File: src/rtl/scancode_sequencer_pkg.sv
// ============================================================================
// scancode_sequencer_pkg : scan-code constants and sequencer state encoding
// Revision: 1.0
// ============================================================================
`default_nettype none

package scancode_sequencer_pkg;

  localparam logic [7:0] SC_BREAK   = 8'hF0;
  localparam logic [7:0] SC_EXT     = 8'hE0;
  localparam logic [7:0] SC_NONE    = 8'h00;
  localparam logic [6:0] ASCII_NONE = 7'h00;

  typedef enum logic [2:0] {
    ST_IDLE    = 3'd0,
    ST_BRK     = 3'd1,
    ST_EXT     = 3'd2,
    ST_EXT_BRK = 3'd3,
    ST_ISSUE   = 3'd4
  } seq_state_t;

endpackage

`default_nettype wire

File: src/rtl/scancode_sequencer_char_fifo.sv
// ============================================================================
// char_fifo : show-ahead circular character FIFO with sticky overflow flag
// Revision: 1.0
// ============================================================================
`default_nettype none

module char_fifo
  import scancode_sequencer_pkg::*;
#(
  parameter int DEPTH = 8
) (
  input  logic                   clk,
  input  logic                   rst,
  input  logic                   push,
  input  logic [6:0]             din,
  input  logic                   pop_req,
  output logic [6:0]             dout,
  output logic                   valid,
  output logic [$clog2(DEPTH):0] count,
  output logic                   overflow,
  input  logic                   overflow_clear
);

  localparam int AW = $clog2(DEPTH);
  localparam int CW = AW + 1;
  localparam logic [CW-1:0] COUNT_FULL = CW'(DEPTH);

  logic [6:0]    mem [DEPTH];
  logic [AW-1:0] rd_ptr;
  logic [AW-1:0] wr_ptr;
  logic          full;
  logic          pop;
  logic          wr_en;
  logic          drop;

  assign full  = (count == COUNT_FULL);
  assign valid = (count != '0);
  assign pop   = pop_req && valid;
  // A pop in the same cycle frees the slot, so a push while full is accepted.
  assign wr_en = push && (!full || pop);
  assign drop  = push && full && !pop;
  assign dout  = valid ? mem[rd_ptr] : ASCII_NONE;

  always_ff @(posedge clk) begin
    if (wr_en) begin
      mem[wr_ptr] <= din;
    end
  end

  always_ff @(posedge clk or posedge rst) begin
    if (rst) begin
      rd_ptr   <= '0;
      wr_ptr   <= '0;
      count    <= '0;
      overflow <= 1'b0;
    end else begin
      if (wr_en) begin
        wr_ptr <= wr_ptr + AW'(1);
      end
      if (pop) begin
        rd_ptr <= rd_ptr + AW'(1);
      end
      unique case ({wr_en, pop})
        2'b10:   count <= count + CW'(1);
        2'b01:   count <= count - CW'(1);
        default: count <= count;
      endcase
      if (drop) begin
        overflow <= 1'b1;
      end else if (overflow_clear) begin
        overflow <= 1'b0;
      end
    end
  end

endmodule

`default_nettype wire

File: src/rtl/scancode_sequencer.sv
// ============================================================================
// scancode_sequencer : PS/2 byte-stream parser driving the ASCII converter
// Revision: 1.0
// ============================================================================
`default_nettype none

module scancode_sequencer
  import scancode_sequencer_pkg::*;
#(
  parameter int FIFO_DEPTH     = 8,
  parameter int TIMEOUT_CYCLES = 100000,
  parameter int TO_W           = 17
) (
  input  logic                        Clock,
  input  logic                        Reset,
  input  logic [7:0]                  ByteIn,
  input  logic                        ByteValid,
  output logic [7:0]                  ConvActual,
  output logic [7:0]                  ConvAnterior,
  output logic                        ConvScanCodeType,
  input  logic [6:0]                  ConvAscii,
  input  logic                        ConvNewAscii,
  output logic [6:0]                  CharOut,
  output logic                        CharValid,
  input  logic                        CharRead,
  output logic [$clog2(FIFO_DEPTH):0] Count,
  output logic                        Overflow,
  input  logic                        OverflowClear,
  output logic                        Busy
);

  localparam logic [TO_W-1:0] TO_LAST = TO_W'(TIMEOUT_CYCLES - 1);

  seq_state_t      state;
  seq_state_t      state_nxt;
  logic [7:0]      hold;
  logic            hold_full;
  logic [TO_W-1:0] to_cnt;
  logic            byte_evt;
  logic [7:0]      cur_byte;
  logic            load_conv;
  logic [7:0]      ant_nxt;
  logic            waiting;
  logic            timeout;
  logic            push;

  // The held byte always precedes any fresh byte in arrival order.
  assign byte_evt = (state != ST_ISSUE) && (hold_full || ByteValid);
  assign cur_byte = hold_full ? hold : ByteIn;
  assign waiting  = (state == ST_BRK) || (state == ST_EXT) || (state == ST_EXT_BRK);
  assign timeout  = waiting && (to_cnt == TO_LAST);

  always_comb begin
    state_nxt = state;
    load_conv = 1'b0;
    ant_nxt   = SC_NONE;
    unique case (state)
      ST_IDLE, ST_BRK: begin
        // A prefix seen in BRK is a protocol error: restart as if from IDLE.
        if (byte_evt) begin
          if (cur_byte == SC_BREAK) begin
            state_nxt = ST_BRK;
          end else if (cur_byte == SC_EXT) begin
            state_nxt = ST_EXT;
          end else begin
            state_nxt = ST_ISSUE;
            load_conv = 1'b1;
            ant_nxt   = (state == ST_BRK) ? SC_BREAK : SC_NONE;
          end
        end else if (timeout) begin
          state_nxt = ST_IDLE;
        end
      end
      ST_EXT: begin
        if (byte_evt) begin
          state_nxt = (cur_byte == SC_BREAK) ? ST_EXT_BRK : ST_IDLE;
        end else if (timeout) begin
          state_nxt = ST_IDLE;
        end
      end
      ST_EXT_BRK: begin
        if (byte_evt || timeout) begin
          state_nxt = ST_IDLE;
        end
      end
      ST_ISSUE: state_nxt = ST_IDLE;
      default:  state_nxt = ST_IDLE;
    endcase
  end

  always_ff @(posedge Clock or posedge Reset) begin
    if (Reset) begin
      state        <= ST_IDLE;
      ConvActual   <= SC_NONE;
      ConvAnterior <= SC_NONE;
      hold         <= SC_NONE;
      hold_full    <= 1'b0;
      to_cnt       <= '0;
    end else begin
      state <= state_nxt;
      if (load_conv) begin
        ConvActual   <= cur_byte;
        ConvAnterior <= ant_nxt;
      end
      if (state == ST_ISSUE) begin
        if (ByteValid) begin
          hold      <= ByteIn;
          hold_full <= 1'b1;
        end
      end else if (hold_full) begin
        // Held byte is consumed this cycle; a simultaneous new byte takes its place.
        if (ByteValid) begin
          hold <= ByteIn;
        end else begin
          hold_full <= 1'b0;
        end
      end
      if (!waiting || byte_evt || (state_nxt != state)) begin
        to_cnt <= '0;
      end else begin
        to_cnt <= to_cnt + TO_W'(1);
      end
    end
  end

  assign ConvScanCodeType = (state == ST_ISSUE);
  assign push             = ConvScanCodeType && ConvNewAscii && (ConvAscii != ASCII_NONE);
  assign Busy             = (state != ST_IDLE) || hold_full;

  char_fifo #(
    .DEPTH(FIFO_DEPTH)
  ) u_char_fifo (
    .clk            (Clock),
    .rst            (Reset),
    .push           (push),
    .din            (ConvAscii),
    .pop_req        (CharRead),
    .dout           (CharOut),
    .valid          (CharValid),
    .count          (Count),
    .overflow       (Overflow),
    .overflow_clear (OverflowClear)
  );

endmodule

`default_nettype wire
File: config.mk
export PLATFORM = ihp-sg13g2
export DESIGN_NAME = scancode_sequencer
export DESIGN_NICKNAME = d
export VERILOG_FILES = /design/src/rtl/scancode_sequencer_pkg.sv /design/src/rtl/scancode_sequencer_char_fifo.sv /design/src/rtl/scancode_sequencer.sv
export SDC_FILE = /design/constraint.sdc
export NUM_CORES = 1
export LEC_CHECK = 0
export ABC_CLOCK_PERIOD_IN_PS = 2600
export BUFFER_PORTS_ARGS = -buffer_cell sg13g2_buf_2
export CORE_AREA = 20 20 145 148
export CTS_BUF_LIST = sg13g2_buf_16
export CTS_CLUSTER_SIZE = 4
export DETAILED_ROUTE_END_ITERATION = 6
export DIE_AREA = 0 0 165 168
export PLACE_DENSITY = 0.95
export SLEW_MARGIN = 20
export SYNTH_ARGS = -nofsm -noshare
export SYNTH_HDL_FRONTEND = slang
export SYNTH_SLANG_ARGS = --single-unit
File: constraint.sdc
create_clock -name Clock -period 2.6 [get_ports Clock]
set_input_delay 0.39 -clock Clock [delete_from_list [all_inputs] [get_ports Clock]]
set_output_delay 0.39 -clock Clock [all_outputs]
set_load 0.01 [all_outputs]
* After elaboration in Yosys (flattened, before gate mapping)
Memory sizes are Yosys's and may differ from the RTL's.
Cells that the tools add are included.
** Storage, ports and cells
- Bits in registers :: 56
- Bits in latches :: 0
- Memory bits (writable) :: 56
- ROM bits :: 0
- Input port bits :: 21
- Output and inout port bits :: 31
- Logic and storage cells :: 88
- Memories kept :: 1
** Operators by class
- Add/sub/neg operators :: 5
- Multiply operators :: 0
- Divide/modulo/power cells :: 0
- Order comparisons :: 0
- Equal/unequal tests :: 13
- Shifts and indexed selects :: 0
- Multiplexer cells :: 32
- Bitwise operators :: 0
- Reductions and logical operators :: 27
** Memories
- u_char_fifo.mem :: words 8, bits a word 7, rd ports 1, clocked after memory_dff 0, wr ports 1, RTL line scancode_sequencer_char_fifo.sv:28 : logic [6:0] mem [DEPTH];
** Operators by type and width (count)
- two-way mux 8 bit :: 9
- two-way mux 3 bit :: 6
- adder 17 x 1 -> 17 bit, second input constant :: 1
- equality test 17 bit, second input constant :: 1
- two-way mux 17 bit :: 1
- equality test 8 bit, second input constant :: 2
- two-way mux 1 bit :: 12
- one-hot mux 3 bit (3 select lines) :: 1
- logical AND 1 bit :: 8
- logical OR 1 bit :: 8
- one-hot mux 4 bit (2 select lines) :: 1
- two-way mux 7 bit :: 1
- nonzero test 7 bit :: 1
- adder 3 x 1 -> 3 bit, second input constant :: 2
- equality test 3 x 2 -> 1 bit, second input constant :: 2
- nonzero test 2 bit :: 3
- adder 4 x 1 -> 4 bit, second input constant :: 1
- equality test 4 bit, second input constant :: 1
- nonzero test 4 bit :: 1
- subtractor 4 x 1 -> 4 bit, second input constant :: 1
- equality test 3 x 1 -> 1 bit, second input constant :: 1
- equality test 3 bit, second input constant :: 1
- zero test 1 bit :: 3
- zero test 3 bit :: 1
- 8 further kinds :: 8

* Logic depth before layout (Yosys ltp)
Gate-level depths: netlist of run 1.
- Depth after elaboration :: 10
- Mapped depth :: 8
- Mapped depth without buffers :: 5

* Hierarchy
A second synthesis of run 1 with hierarchy kept.
** Second synthesis, totals
- Cells, all modules :: 455
- Area, all modules :: 9469.2 um^2
** By module, submodules not included
- char_fifo :: times used 1, cells each 275, area each 6054.6 um^2, seq. area each 3282.2 um^2
- scancode_sequencer :: times used 1, cells each 180, area each 3414.7 um^2, seq. area each 1861.6 um^2

* Worst setup path before layout of run 1
Ideal clock, no wire load.
- Path type :: reg2out
- Start :: register u_char_fifo.rd_ptr[0]
- End :: output CharOut[0]
- Arrival :: 0.938 ns
- Required time :: 2.210 ns
- Path slack :: 1.272 ns
- Cell stages (with the launch flop) :: 6
- Buffers on the path :: 2
- Cell sequence :: dfrbpq_1 > buf_2 > buf_2 > mux4_1 > nand2_1 > a21oi_1
** Between the ends
- Word-level cells in the longest chain between the ends :: 2
** RTL lines
- start, declared :: RTL line scancode_sequencer_char_fifo.sv:29 : logic [AW-1:0] rd_ptr;
- start signal, assigned :: RTL line scancode_sequencer_char_fifo.sv:61 : rd_ptr <= rd_ptr + AW'(1);
- memory (8 x 7 bit)
- two-way mux 7 bit :: RTL line scancode_sequencer_char_fifo.sv:42 : assign dout = valid ? mem[rd_ptr] : ASCII_NONE;
- end, declared :: RTL line scancode_sequencer.sv:23 : output logic [6:0] CharOut,
Every way passes these cells.

* Worst setup path in the final report of run 1
- Start :: register u_char_fifo.rd_ptr[0]
- End :: output CharOut[4]
The elaborated chain is that of the path after synthesis.

==> impl_metrics.prom, run 1 <==
# TYPE chip_impl_metric gauge
chip_impl_info{name="outcome",value="finished with violations"} 1
chip_impl_info{name="failed_checks",value="max-fanout violations"} 1
chip_impl_info{name="buffer_cell_driving_the_clock_tree_root",value="sg13g2_buf_16"} 1
chip_impl_metric{name="route.detailed.drc",unit=""} 0
chip_impl_metric{name="number_of_global_route_vias_before_repair",unit=""} 3579
chip_impl_metric{name="post-route-worst-setup-slack",unit="ns"} 0.797
chip_impl_info{name="timing_worst_setup_path_type",value="register to primary output"} 1
chip_impl_metric{name="clk_pin_slew_worst_paths",unit="ns"} 0.03
chip_impl_metric{name="period_needed",unit="ns"} 1.80
chip_impl_info{name="grt_most_used_layer",value="Metal2"} 1
chip_impl_metric{name="dr_total_vias",unit=""} 3337
chip_impl_metric{name="peakVddDrop",unit="mV"} 11.6
chip_impl_metric{name="n_antenna_cell",unit=""} 0
chip_impl_metric{name="synth-warning-count",unit=""} 1
chip_impl_metric{name="synthToLayoutAreaGrowth",unit="%"} 12.9
chip_impl_metric{name="clock_sink_count",unit=""} 105
chip_impl_metric{name="routedWlPerCell",unit="µm"} 28.7
chip_impl_metric{name="yosys_register_bits",unit=""} 105
chip_impl_metric{name="cts_setup_buffers",unit=""} 0
chip_impl_metric{name="floorplan.initialDensity",unit=""} 0.617
chip_impl_metric{name="worst_slew_margin_rel",unit=""} 0.730
chip_impl_metric{name="grt_first_pass_wirelength",unit="µm"} 24600
chip_impl_metric{name="post_synth_inst_count",unit=""} 434
chip_impl_metric{name="top_level_ports",unit=""} 52
chip_impl_metric{name="slew_viol_final",unit=""} 0
chip_impl_metric{name="worst_path_largest_cell_delay",unit="ns"} 0.37
chip_impl_metric{name="post_cts.resized_instances",unit=""} 0
chip_impl_info{name="critical_path.slowest_cell",value="sg13g2_buf_1"} 1
chip_impl_metric{name="total_leakage_power",unit="nW"} 379
chip_impl_metric{name="pre_cts_ws",unit="ns"} 0.772
chip_impl_metric{name="drt-initial-drc-count",unit=""} 168
chip_impl_info{name="grt_setup_unrepaired",value="false"} 1
chip_impl_metric{name="n_tap_cell",unit=""} 0
chip_impl_metric{name="timing.critical_path.fanout_max",unit=""} 8
chip_impl_metric{name="die_width",unit="µm"} 165
chip_impl_metric{name="maximum_number_of_pins_on_one_net_before_global_route_repair",unit=""} 17
chip_impl_metric{name="finalCritPeriodShare",unit=""} 0.693
chip_impl_metric{name="use_metal4",unit=""} 0
chip_impl_metric{name="report.power.total",unit="W"} 0.00627
chip_impl_metric{name="hold_buffer_count_at_cts",unit=""} 0
chip_impl_metric{name="cp.arrival",unit="ns"} 1.41
chip_impl_metric{name="htree_num_levels",unit=""} 4
chip_impl_metric{name="worst_slew_pin_slew",unit="ns"} 0.676
chip_impl_metric{name="global_route.usage.metal3",unit=""} 0.116
chip_impl_metric{name="netlist-cell-type-count",unit=""} 34
chip_impl_info{name="timing.critical_path.to_type",value="primary output"} 1
chip_impl_metric{name="final_area",unit="µm²"} 10900
chip_impl_info{name="worstPathCellList",value="buf_1 -> mux4_1 -> nand2_1 -> a21oi_1 -> buf_2"} 1
chip_impl_info{name="hold_path.class",value="register to register"} 1
chip_impl_metric{name="cts-root-to-sink-buffers",unit=""} 2
chip_impl_metric{name="clock-skew-final",unit="ns"} 0.00995
chip_impl_info{name="netlist_top_cells_area",value="sg13g2_dfrbpq_1 54%, sg13g2_mux2_1 15%, sg13g2_mux4_1 5.5%, sg13g2_buf_8 2.5%, sg13g2_buf_4 2.4%"} 1
chip_impl_metric{name="fin_nets",unit=""} 561
chip_impl_metric{name="detail_route.wirelength",unit="µm"} 15600
chip_impl_metric{name="postSynthAreaPerCell",unit="µm²"} 22.1
chip_impl_metric{name="routabilityCongestion",unit=""} 0.506
chip_impl_metric{name="viasPerCell",unit=""} 6.12
chip_impl_metric{name="grtUsageTotal",unit=""} 0.0790
chip_impl_metric{name="design.core.area",unit="µm²"} 15600
chip_impl_metric{name="global_route_congestion_overflow_total",unit=""} 0
chip_impl_info{name="cp-start-kind",value="register"} 1
chip_impl_metric{name="cp.required",unit="ns"} 2.21
chip_impl_metric{name="cts_inserted_buffers",unit=""} 17
chip_impl_info{name="ys_top_cells_by_count",value="105 x sg13g2_dfrbpq_1, 78 x sg13g2_mux2_1, 30 x sg13g2_nor2_1, 22 x sg13g2_nand2_1"} 1
chip_impl_metric{name="die_h",unit="µm"} 168
chip_impl_metric{name="drv_fanout",unit=""} 1
chip_impl_info{name="synth_ff_type",value="sg13g2_dfrbpq_1"} 1
chip_impl_metric{name="detail_route.first_pass.iterations",unit=""} 4
chip_impl_info{name="cts_tree",value="built"} 1
chip_impl_metric{name="place_area",unit="µm²"} 10000
chip_impl_metric{name="grt_antenna_before_repair",unit=""} 0
chip_impl_info{name="netlist.top_cell.by_area",value="sg13g2_dfrbpq_1"} 1
chip_impl_metric{name="power_density",unit="nW/µm²"} 578
chip_impl_metric{name="final.setup.tns",unit="ns"} 0
chip_impl_metric{name="gr-usage-metal2",unit=""} 0.209
chip_impl_metric{name="proportion_of_synthesized_chip_area_in_sequential_cells",unit=""} 0.535
chip_impl_metric{name="design.die.area",unit="µm²"} 27700
chip_impl_metric{name="route.antenna.remaining_nets",unit=""} 0
chip_impl_metric{name="cap_violations",unit=""} 0
chip_impl_metric{name="clk-insertion-delay-late",unit="ns"} 0.22
chip_impl_info{name="post-synth-top-count-cell",value="sg13g2_dfrbpq_1"} 1
chip_impl_metric{name="final_layout_size_suffix_gt1_frac",unit=""} 0.138
chip_impl_metric{name="dp.final_hpwl",unit="µm"} 11400
chip_impl_metric{name="finalSetupViolCount",unit=""} 0
chip_impl_metric{name="hold_viol",unit=""} 0
chip_impl_metric{name="fmaxAchievable",unit="MHz"} 555
chip_impl_metric{name="row_count",unit=""} 33
chip_impl_metric{name="netlist.area_leader.share",unit=""} 0.535
chip_impl_metric{name="port_buffers",unit=""} 47
chip_impl_metric{name="synth.cell_area",unit="µm²"} 9610
final timing paths:
kind	startpoint	end	slack (ns)	depth (start not counted)
worst max-delay path	u_char_fifo.rd_ptr[0]	CharOut[4]	0.80	5
worst min-delay path	u_char_fifo.rd_ptr[1]	u_char_fifo.rd_ptr[1]	0.30	1
worst max register to register	state[0]	u_char_fifo.mem[2][1]	0.83	5
worst min register to register	u_char_fifo.rd_ptr[1]	u_char_fifo.rd_ptr[1]	0.30	1
max in group asynchronous	Reset	to_cnt[3]	1.40	5
min in group asynchronous	Reset	ConvActual[4]	0.50	2
sequential cells by signal, summed over array words and instances, names as in the netlist, 3 cells and up:
name and cells:
u_char_fifo.mem 56, to_cnt 17, ConvActual 8, hold 8
u_char_fifo.count 4, state 3, u_char_fifo.rd_ptr 3, u_char_fifo.wr_ptr 3
kinds of logic (layout without fill, tap and decap cells):
family          count (synthesis)  after routing  share of synthesized area
mux                            92             92                      0.203
buf+inv                        57            110                     0.0712
compound gates                 26             26                     0.0262
xor+xnor                       23             23                     0.0347
flops                         105            105                      0.535
other cells                     2             60                    0.00151
simple gates                  129            129                      0.129
layer usage:
| layer | routed length [µm] | share of wire | up-vias |
|---|---|---|---|
| Metal4 | 378 | 0.024 | 0 |
| Metal1 | - | - | 1762 |
| Metal2 | 8980 | 0.58 | 1518 |
| Metal5 | 0 | 0 | - |
| Metal3 | 6260 | 0.40 | 57 |
critical path, delay by kind of cell, from the launching register on:
| kind | cells | cell delay (ns) |
|---|---|---|
| AOI/OAI and AO/OA | 1 | 0.09 |
| buffers and inverters | 2 | 0.48 |
| DFF | 1 | 0.24 |
| muxes | 1 | 0.34 |
| and+or+nand+nor | 1 | 0.05 |
cells in the final DEF (no fill, tap or decap), types with 8 or more instances in the layout:
| cell type | n |
|---|---|
| sg13g2_xnor2_1 | 15 |
| sg13g2_tiehi | 56 |
| sg13g2_nand4_1 | 9 |
| sg13g2_buf_1 | 29 |
| sg13g2_nor2_1 | 30 |
| sg13g2_inv_1 | 17 |
| sg13g2_mux4_1 | 14 |
| sg13g2_dfrbpq_1 | 105 |
| sg13g2_buf_2 | 47 |
| sg13g2_mux2_1 | 78 |
| sg13g2_o21ai_1 | 12 |
| sg13g2_nand3_1 | 13 |
| sg13g2_a21oi_1 | 11 |
| sg13g2_xor2_1 | 8 |
| sg13g2_nand2_1 | 22 |
| sg13g2_buf_16 | 17 |
| sg13g2_nand2b_1 | 15 |
cell type report:
type                            instances  area (µm²)
Sequential cell                       105        5140
Fill cell                             636        4720
Multi-Input combinational cell        270        3770
Clock buffer                           17         771
Timing Repair Buffer                   76         637
Tie cell                               60         435
Inverter                               10        54.4
Clock inverter                          7        38.1
through the flow:
stage	std cells	hold WS, ns	utilization
finish	545	0.297	0.697
global route	545	0.319	0.697
CTS	545	0.298	0.697
detailed placement	521	0.287	0.645
global placement	521	0.287	0.645
floorplan	492	0.279	-
report_power, final:
group	total, W	switching (W)	internal (W)
logic	0.00155	0.000652	0.000896
clock network	0.00142	0.000469	0.000951
registers	0.00330	0.000270	0.00303
total	0.00627	0.00139	0.00488
(Power assumes the default switching activity.)
==> run 2: changes to the inputs <==
Settings changed: ABC_AREA set to 1, ABC_CLOCK_PERIOD_IN_PS 2600 to 1600, CORE_AREA 20 20 145 148 to 20 20 153 156, DIE_AREA 0 0 165 168 to 0 0 173 176, PLACE_DENSITY 0.95 to 0.88.
Clock period 2.6 ns to 1.6 ns, I/O delays scaled along.
==> impl_metrics.prom, run 2 <==
# TYPE chip_impl_metric gauge
chip_impl_metric{name="dr_total_vias",unit=""} 4793
chip_impl_metric{name="total_leakage_power",unit="nW"} 474
chip_impl_metric{name="clock-skew-final",unit="ns"} 0.00641
chip_impl_info{name="most-common-layout-cells",value="103 x sg13g2_dfrbpq_1, 103 x sg13g2_nand2_1, 77 x sg13g2_o21ai_1"} 1
chip_impl_metric{name="filler_cell_count",unit=""} 804
chip_impl_metric{name="detail_route.wirelength",unit="µm"} 19900
chip_impl_metric{name="row_count",unit=""} 35
chip_impl_metric{name="proportion_of_synthesized_chip_area_in_sequential_cells",unit=""} 0.562
chip_impl_metric{name="clk-insertion-delay-late",unit="ns"} 0.22
chip_impl_metric{name="number_of_global_route_vias_before_repair",unit=""} 4436
chip_impl_metric{name="peakVddDrop",unit="mV"} 17.6
chip_impl_metric{name="grtUsageTotal",unit=""} 0.0815
chip_impl_metric{name="grt_first_pass_wirelength",unit="µm"} 28800
chip_impl_metric{name="dp.final_hpwl",unit="µm"} 13200
chip_impl_info{name="netlist.top_cell.by_area",value="sg13g2_dfrbpq_1"} 1
chip_impl_info{name="outcome",value="finished with violations"} 1
chip_impl_info{name="synth_ff_type",value="sg13g2_dfrbpq_1"} 1
chip_impl_metric{name="drv_fanout",unit=""} 1
chip_impl_metric{name="floorplan.initialDensity",unit=""} 0.522
chip_impl_info{name="cp-start-kind",value="register"} 1
chip_impl_metric{name="postSynthAreaPerCell",unit="µm²"} 15.8
chip_impl_info{name="biggest_regs",value="u_char_fifo.mem: 56 flops, to_cnt: 17 flops"} 1
chip_impl_metric{name="finish.cell_count_without_fillers",unit=""} 750
chip_impl_info{name="timing.critical_path.to_type",value="register"} 1
chip_impl_metric{name="ff_latch_area",unit="µm²"} 5150
chip_impl_metric{name="hold_viol",unit=""} 0
chip_impl_metric{name="synthToLayoutAreaGrowth",unit="%"} 23.3
chip_impl_metric{name="design.die.area",unit="µm²"} 30400
chip_impl_metric{name="cts_inserted_buffers",unit=""} 17
chip_impl_metric{name="setup.reg_to_reg.worst_slack",unit="ns"} -0.005
chip_impl_metric{name="timing.critical_path.fanout_max",unit=""} 8
chip_impl_info{name="buffer_cell_driving_the_clock_tree_root",value="sg13g2_buf_16"} 1
chip_impl_metric{name="worst_slew_margin_rel",unit=""} 0.897
chip_impl_metric{name="fmaxAchievable",unit="MHz"} 623
chip_impl_metric{name="cp.arrival",unit="ns"} 1.67
chip_impl_metric{name="route.detailed.drc",unit=""} 0
chip_impl_metric{name="post-route-worst-setup-slack",unit="ns"} -0.00480
chip_impl_metric{name="top_level_ports",unit=""} 52
chip_impl_metric{name="synth-warning-count",unit=""} 1
chip_impl_info{name="ys_top_cells_by_count",value="106 x sg13g2_nand2_1, 105 x sg13g2_dfrbpq_1, 77 x sg13g2_o21ai_1, 51 x sg13g2_inv_1, 41 x sg13g2_nand3_1"} 1
chip_impl_info{name="cts_tree",value="built"} 1
chip_impl_metric{name="post-place-cells",unit=""} 703
chip_impl_metric{name="worst_slew_pin_slew",unit="ns"} 0.258
chip_impl_metric{name="die_width",unit="µm"} 173
chip_impl_metric{name="port_buffers",unit=""} 47
chip_impl_metric{name="n_tap_cell",unit=""} 0
chip_impl_metric{name="hold_buffer_count_at_cts",unit=""} 0
chip_impl_metric{name="route.antenna.remaining_nets",unit=""} 0
chip_impl_metric{name="routedWlPerCell",unit="µm"} 26.5
chip_impl_metric{name="viasPerCell",unit=""} 6.39
chip_impl_info{name="largest-register",value="u_char_fifo.mem"} 1
chip_impl_metric{name="maximum_number_of_pins_on_one_net_before_global_route_repair",unit=""} 17
chip_impl_metric{name="period_needed",unit="ns"} 1.60
chip_impl_metric{name="global_route_congestion_overflow_total",unit=""} 0
chip_impl_metric{name="cap_violations",unit=""} 0
chip_impl_info{name="netlist_top_cells_area",value="sg13g2_dfrbpq_1 56%, sg13g2_nand2_1 8.4%, sg13g2_o21ai_1 7.6%, sg13g2_nand3_1 4.1%, sg13g2_nand2b_1 3.3%"} 1
chip_impl_metric{name="cts-root-to-sink-buffers",unit=""} 2
chip_impl_metric{name="power_density",unit="nW/µm²"} 910
chip_impl_metric{name="post_synth_inst_count",unit=""} 578
chip_impl_metric{name="finalSetupViolCount",unit=""} 1
chip_impl_metric{name="multiInputGateArea",unit="µm²"} 3530
chip_impl_metric{name="clock_sink_count",unit=""} 105
chip_impl_info{name="failed_checks",value="max-fanout violations, negative setup slack"} 1
chip_impl_metric{name="clk_pin_slew_worst_paths",unit="ns"} 0.03
chip_impl_metric{name="routabilityCongestion",unit=""} 0.494
chip_impl_metric{name="cp.required",unit="ns"} 1.67
chip_impl_info{name="post-synth-top-count-cell",value="sg13g2_nand2_1"} 1
chip_impl_metric{name="grt_antenna_before_repair",unit=""} 0
chip_impl_metric{name="yosys_register_bits",unit=""} 105
chip_impl_metric{name="die_h",unit="µm"} 176
chip_impl_metric{name="flip_flop_count_of_the_largest_register_after_layout",unit=""} 56
chip_impl_metric{name="drt-initial-drc-count",unit=""} 351
chip_impl_metric{name="netlist-cell-type-count",unit=""} 28
chip_impl_metric{name="synth.cell_area",unit="µm²"} 9150
chip_impl_metric{name="n_antenna_cell",unit=""} 0
chip_impl_metric{name="pre_cts_ws",unit="ns"} -0.0130
chip_impl_metric{name="slew_viol_final",unit=""} 0
chip_impl_metric{name="netlist.area_leader.share",unit=""} 0.562
chip_impl_metric{name="fin_nets",unit=""} 766
chip_impl_metric{name="finalCritPeriodShare",unit=""} 1.00
chip_impl_metric{name="final_layout_size_suffix_gt1_frac",unit=""} 0.139
chip_impl_metric{name="detail_route.first_pass.iterations",unit=""} 5
chip_impl_metric{name="design.core.area",unit="µm²"} 17500
chip_impl_metric{name="htree_num_levels",unit=""} 4
chip_impl_info{name="timing_worst_setup_path_type",value="register to register"} 1
chip_impl_info{name="hold_path.class",value="input port to register"} 1
-- run 2: cell types whose count changed in the layout (fill, tap and decap cells not counted), sizes merged, moves of 6 or more --
cell    previous run  this run
nand2             23       108
mux2              78         6
o21ai             12        77
buf               93       140
inv               17        59
nand3             13        41
nand2b            15        33
nor3               2        18
mux4              14         0
nor4              12         2
a22oi              0         9
xor2               8         1
and3               2         8
nor2              32        38
-- run 2: report_power, final --
group | internal, W | switching [W] | total (W)
sequential | 0.00494 | 0.000416 | 0.00535
combinational | 0.00110 | 0.00150 | 0.00260
clock | 0.00155 | 0.000773 | 0.00232
total | 0.00759 | 0.00269 | 0.0103
-- run 2: final timing paths --
check                         startpoint              endpoint  cells after the start
min in group asynchronous          Reset  u_char_fifo.count[0]                      2
hold reg to reg                to_cnt[0]             to_cnt[0]                      1
hold / removal             OverflowClear  u_char_fifo.overflow                      2
max in group asynchronous          Reset             to_cnt[8]                      4
setup / recovery               hold_full             to_cnt[4]                     14
setup reg to reg               hold_full             to_cnt[4]                     14
-- run 2: cell type report --
cell class                      instances  area share
Inverter                               52      0.0256
Tie cell                               60      0.0386
Clock inverter                          7     0.00338
Sequential cell                       105       0.456
Multi-Input combinational cell        386       0.312
Clock buffer                           17      0.0683
Timing Repair Buffer                  123      0.0955
-- run 2: stage by stage --
stage                     total power, W   TNS, ns  utilization  cell area [µm²]  hold slack (ns)
after floorplan                  0.00684         0            -             9570            0.258
after global routing              0.0107    -0.925        0.644            11300            0.169
final                             0.0103  -0.00480        0.644            11300            0.189
after global placement           0.00757         0        0.580            10200            0.267
after detailed placement         0.00772   -0.0130        0.580            10200            0.277
after CTS                         0.0101         0        0.629            11000            0.163
-- run 2: repair_timing --
action / in CTS / in global routing
resized for setup: 4 / 26
cloned: 0 / 0
pin swaps: 4 / 15
setup endpoints to repair: 19 / 63
setup buffers: 3 / 20
-- run 2: critical path, stage by stage, from the launching register on --
cell and delay (ns):
sg13g2_dfrbpq_2 0.23, sg13g2_buf_8 0.10, sg13g2_nand2_1 0.04, sg13g2_inv_1 0.04, sg13g2_a21oi_1 0.04, sg13g2_inv_1 0.05
sg13g2_nand2_1 0.08, sg13g2_nor2_2 0.12, sg13g2_buf_1 0.10, sg13g2_nand4_1 0.11, sg13g2_nor2b_2 0.12, sg13g2_nand3_1 0.07
sg13g2_nand3_1 0.12, sg13g2_buf_4 0.12, sg13g2_nor3_1 0.11
-- run 2: logic make-up after synthesis --
kind of cell,count (synthesis),share of synthesized area
XOR/XNOR,11,0.0175
other,2,0.00159
AND/OR/NAND/NOR,267,0.245
multiplexers,6,0.0119
AO/OA/AOI/OAI,102,0.103
buffers and inverters,85,0.0583
flip-flops,105,0.562
-- run 2: per-layer routing --
metal   wire, µm  up-vias  track usage
Metal1         -     2255            -
Metal2     10400     2238        0.226
Metal3      7270      296        0.110
Metal4      2160        4      0.00647
Metal5        48        -            0
==> run 3: changes to the inputs <==
Settings changed: ABC_AREA 1 to unset, CORE_AREA 20 20 153 156 to 20 20 144 172, DIE_AREA 0 0 173 176 to 0 0 164 192.
==> impl_metrics.prom, run 3 (same netlist as run 1, synthesis figures left out) <==
# TYPE chip_impl_metric gauge
chip_impl_info{name="outcome",value="finished with violations"} 1
chip_impl_info{name="failed_checks",value="max-fanout violations"} 1
chip_impl_metric{name="finalSetupViolCount",unit=""} 0
chip_impl_metric{name="route.detailed.drc",unit=""} 0
chip_impl_metric{name="finish.cell_count_without_fillers",unit=""} 561
chip_impl_metric{name="port_buffers",unit=""} 47
chip_impl_info{name="critical_path.slowest_cell",value="sg13g2_nand3_1"} 1
chip_impl_metric{name="clock-skew-final",unit="ns"} 0.0112
chip_impl_metric{name="detail_route.wirelength",unit="µm"} 16500
chip_impl_metric{name="peakVddDrop",unit="mV"} 15.7
chip_impl_metric{name="routabilityCongestion",unit=""} 0.534
chip_impl_info{name="worst_r2r_endpoint",value="u_char_fifo.mem[1][0]"} 1
chip_impl_metric{name="finalCritPeriodShare",unit=""} 0.928
chip_impl_metric{name="viasPerCell",unit=""} 6.18
chip_impl_info{name="biggest_regs",value="u_char_fifo.mem: 56 flops, to_cnt: 17 flops"} 1
chip_impl_info{name="most-common-layout-cells",value="105 x sg13g2_dfrbpq_1, 78 x sg13g2_mux2_1, 56 x sg13g2_tiehi"} 1
chip_impl_metric{name="detail_route.first_pass.iterations",unit=""} 4
chip_impl_metric{name="maximum_number_of_pins_on_one_net_before_global_route_repair",unit=""} 17
chip_impl_info{name="timing.critical_path.to_type",value="register"} 1
chip_impl_metric{name="clock_sink_count",unit=""} 105
chip_impl_metric{name="fmaxAchievable",unit="MHz"} 674
chip_impl_metric{name="swShare",unit=""} 0.224
chip_impl_info{name="crit-reg2reg-launch",value="state[0]"} 1
chip_impl_info{name="hold_path.class",value="input port to register"} 1
chip_impl_metric{name="drt-initial-drc-count",unit=""} 183
chip_impl_metric{name="global_route_congestion_overflow_total",unit=""} 0
chip_impl_metric{name="power_frac_clock",unit=""} 0.225
chip_impl_metric{name="setup.reg_to_reg.worst_slack",unit="ns"} 0.12
chip_impl_metric{name="route.antenna.remaining_nets",unit=""} 0
chip_impl_metric{name="pwr-share-comb",unit=""} 0.250
chip_impl_info{name="worst_hold_startpoint",value="ByteIn[2]"} 1
chip_impl_metric{name="flip_flop_count_of_the_largest_register_after_layout",unit=""} 56
chip_impl_metric{name="period_needed",unit="ns"} 1.48
chip_impl_metric{name="n_antenna_cell",unit=""} 0
chip_impl_metric{name="ff2ff_path_depth",unit=""} 6
chip_impl_metric{name="worst_path_largest_cell_delay",unit="ns"} 0.29
chip_impl_metric{name="row_count",unit=""} 39
chip_impl_info{name="cp-start-kind",value="register"} 1
chip_impl_metric{name="post-place-cells",unit=""} 534
chip_impl_metric{name="timing.critical_path.fanout_max",unit=""} 7
chip_impl_metric{name="total_leakage_power",unit="nW"} 532
chip_impl_metric{name="cts_inserted_buffers",unit=""} 17
chip_impl_metric{name="slew_viol_final",unit=""} 0
chip_impl_info{name="largest-register",value="u_char_fifo.mem"} 1
chip_impl_info{name="timing_worst_setup_path_type",value="register to register"} 1
chip_impl_info{name="final_common_cell",value="sg13g2_dfrbpq_1"} 1
chip_impl_metric{name="design.core.area",unit="µm²"} 18300
chip_impl_metric{name="hold_critical_path_depth",unit=""} 2
chip_impl_metric{name="report.power.total",unit="W"} 0.0102
chip_impl_metric{name="design.die.area",unit="µm²"} 31500
chip_impl_metric{name="worst_slew_pin_slew",unit="ns"} 0.379
chip_impl_info{name="worst_hold_path.endpoint",value="hold[2]"} 1
chip_impl_metric{name="worst_slew_margin_rel",unit=""} 0.849
chip_impl_metric{name="n_tap_cell",unit=""} 0
chip_impl_info{name="worstSetupStartpoint",value="state[0]"} 1
chip_impl_metric{name="dr_total_vias",unit=""} 3468
chip_impl_metric{name="power.switching",unit="W"} 0.00230
chip_impl_metric{name="clk-insertion-delay-late",unit="ns"} 0.22
chip_impl_metric{name="drv_fanout",unit=""} 1
chip_impl_metric{name="clk_pin_slew_worst_paths",unit="ns"} 0.03
chip_impl_metric{name="grt_first_pass_wirelength",unit="µm"} 25600
chip_impl_metric{name="cp.required",unit="ns"} 1.69
chip_impl_metric{name="cts-root-to-sink-buffers",unit=""} 2
chip_impl_info{name="crit_family",value="simple AND/OR/NAND/NOR gates"} 1
chip_impl_metric{name="final.setup.tns",unit="ns"} 0
chip_impl_metric{name="fin_nets",unit=""} 577
chip_impl_metric{name="routedWlPerCell",unit="µm"} 29.5
chip_impl_metric{name="cp.arrival",unit="ns"} 1.58
chip_impl_metric{name="power.share.sequential",unit=""} 0.525
chip_impl_info{name="worstPathCellList",value="nor2_2 -> and3_2 -> nand3_1 -> nor4_2 -> buf_2 -> mux2_1"} 1
chip_impl_metric{name="hold_viol",unit=""} 0
chip_impl_info{name="cts_tree",value="built"} 1
chip_impl_metric{name="number_of_global_route_vias_before_repair",unit=""} 3651
chip_impl_metric{name="die_width",unit="µm"} 164
chip_impl_metric{name="dp.final_hpwl",unit="µm"} 12400
chip_impl_metric{name="synthToLayoutAreaGrowth",unit="%"} 14.5
chip_impl_metric{name="final_layout_size_suffix_gt1_frac",unit=""} 0.148
chip_impl_metric{name="path_buf_inv",unit=""} 1
chip_impl_metric{name="grt_antenna_before_repair",unit=""} 0
chip_impl_info{name="buffer_cell_driving_the_clock_tree_root",value="sg13g2_buf_16"} 1
chip_impl_metric{name="grtUsageTotal",unit=""} 0.0725
chip_impl_metric{name="floorplan.initialDensity",unit=""} 0.527
chip_impl_metric{name="htree_num_levels",unit=""} 4
chip_impl_metric{name="cap_violations",unit=""} 0
chip_impl_metric{name="die_h",unit="µm"} 192
chip_impl_metric{name="cell_internal_pwr",unit="W"} 0.00795
chip_impl_metric{name="power_density",unit="nW/µm²"} 931
chip_impl_metric{name="top_level_ports",unit=""} 52
[run 3: layout make-up]
type,count,area (µm²)
repair buffers,92,789
tie cells,60,435
clock inverters,7,38.1
multi-input cells,270,3770
clock buffers,17,771
fillers,868,7250
inverters,10,54.4
flip-flops and latches,105,5140
[run 3: what timing repair did]
action | CTS | global route
pin swaps | 0 | 2
setup buffers | 0 | 3
setup endpoints to repair | 1 | 16
gates resized for setup | 1 | 1
hold buffers | 0 | 0
[run 3: worst register-to-register path: stages (launching register included)]
cell and delay (ns):
sg13g2_dfrbpq_1 0.22, sg13g2_nor2_2 0.07, sg13g2_and3_2 0.16, sg13g2_nand3_1 0.29
sg13g2_nor4_2 0.21, sg13g2_buf_2 0.23, sg13g2_mux2_1 0.20
[run 3: worst max-delay path by stage]
stage,to,cells after the start
5_1_grt,CharOut[5],5
6_report,u_char_fifo.mem[1][0],6
2_1_floorplan,ConvActual[0],1
4_1_cts,u_char_fifo.mem[3][6],5
3_5_place_dp,u_char_fifo.mem[3][0],5
3_3_place_gp,u_char_fifo.mem[3][3],5
[run 3: stage by stage]
stage	setup slack, ns	instance area (µm²)	util	hold slack (ns)
after floorplan	0.295	10000	-	0.279
after global placement	0.0664	10100	0.556	0.292
after detailed placement	0.0179	10100	0.556	0.286
after CTS	0.0164	11000	0.600	0.213
after global routing	-0.000609	11000	0.603	0.234
final	0.115	11000	0.603	0.229
[run 3: metal layers]
metal | routed length [µm] | track usage
Metal2 | 9550 | 0.193
Metal3 | 6750 | 0.106
Metal4 | 240 | 0
Metal5 | 0 | 0
[run 3: power groups by stage]
stage	Sequential [W]	Combinational (W)	Clock, W
after global placement	0.00534	0.00243	0
after CTS	0.00538	0.00257	0.00232
final	0.00538	0.00257	0.00230
after global routing	0.00546	0.00278	0.00241
after floorplan	0.00520	0.00209	0
after detailed placement	0.00540	0.00253	0
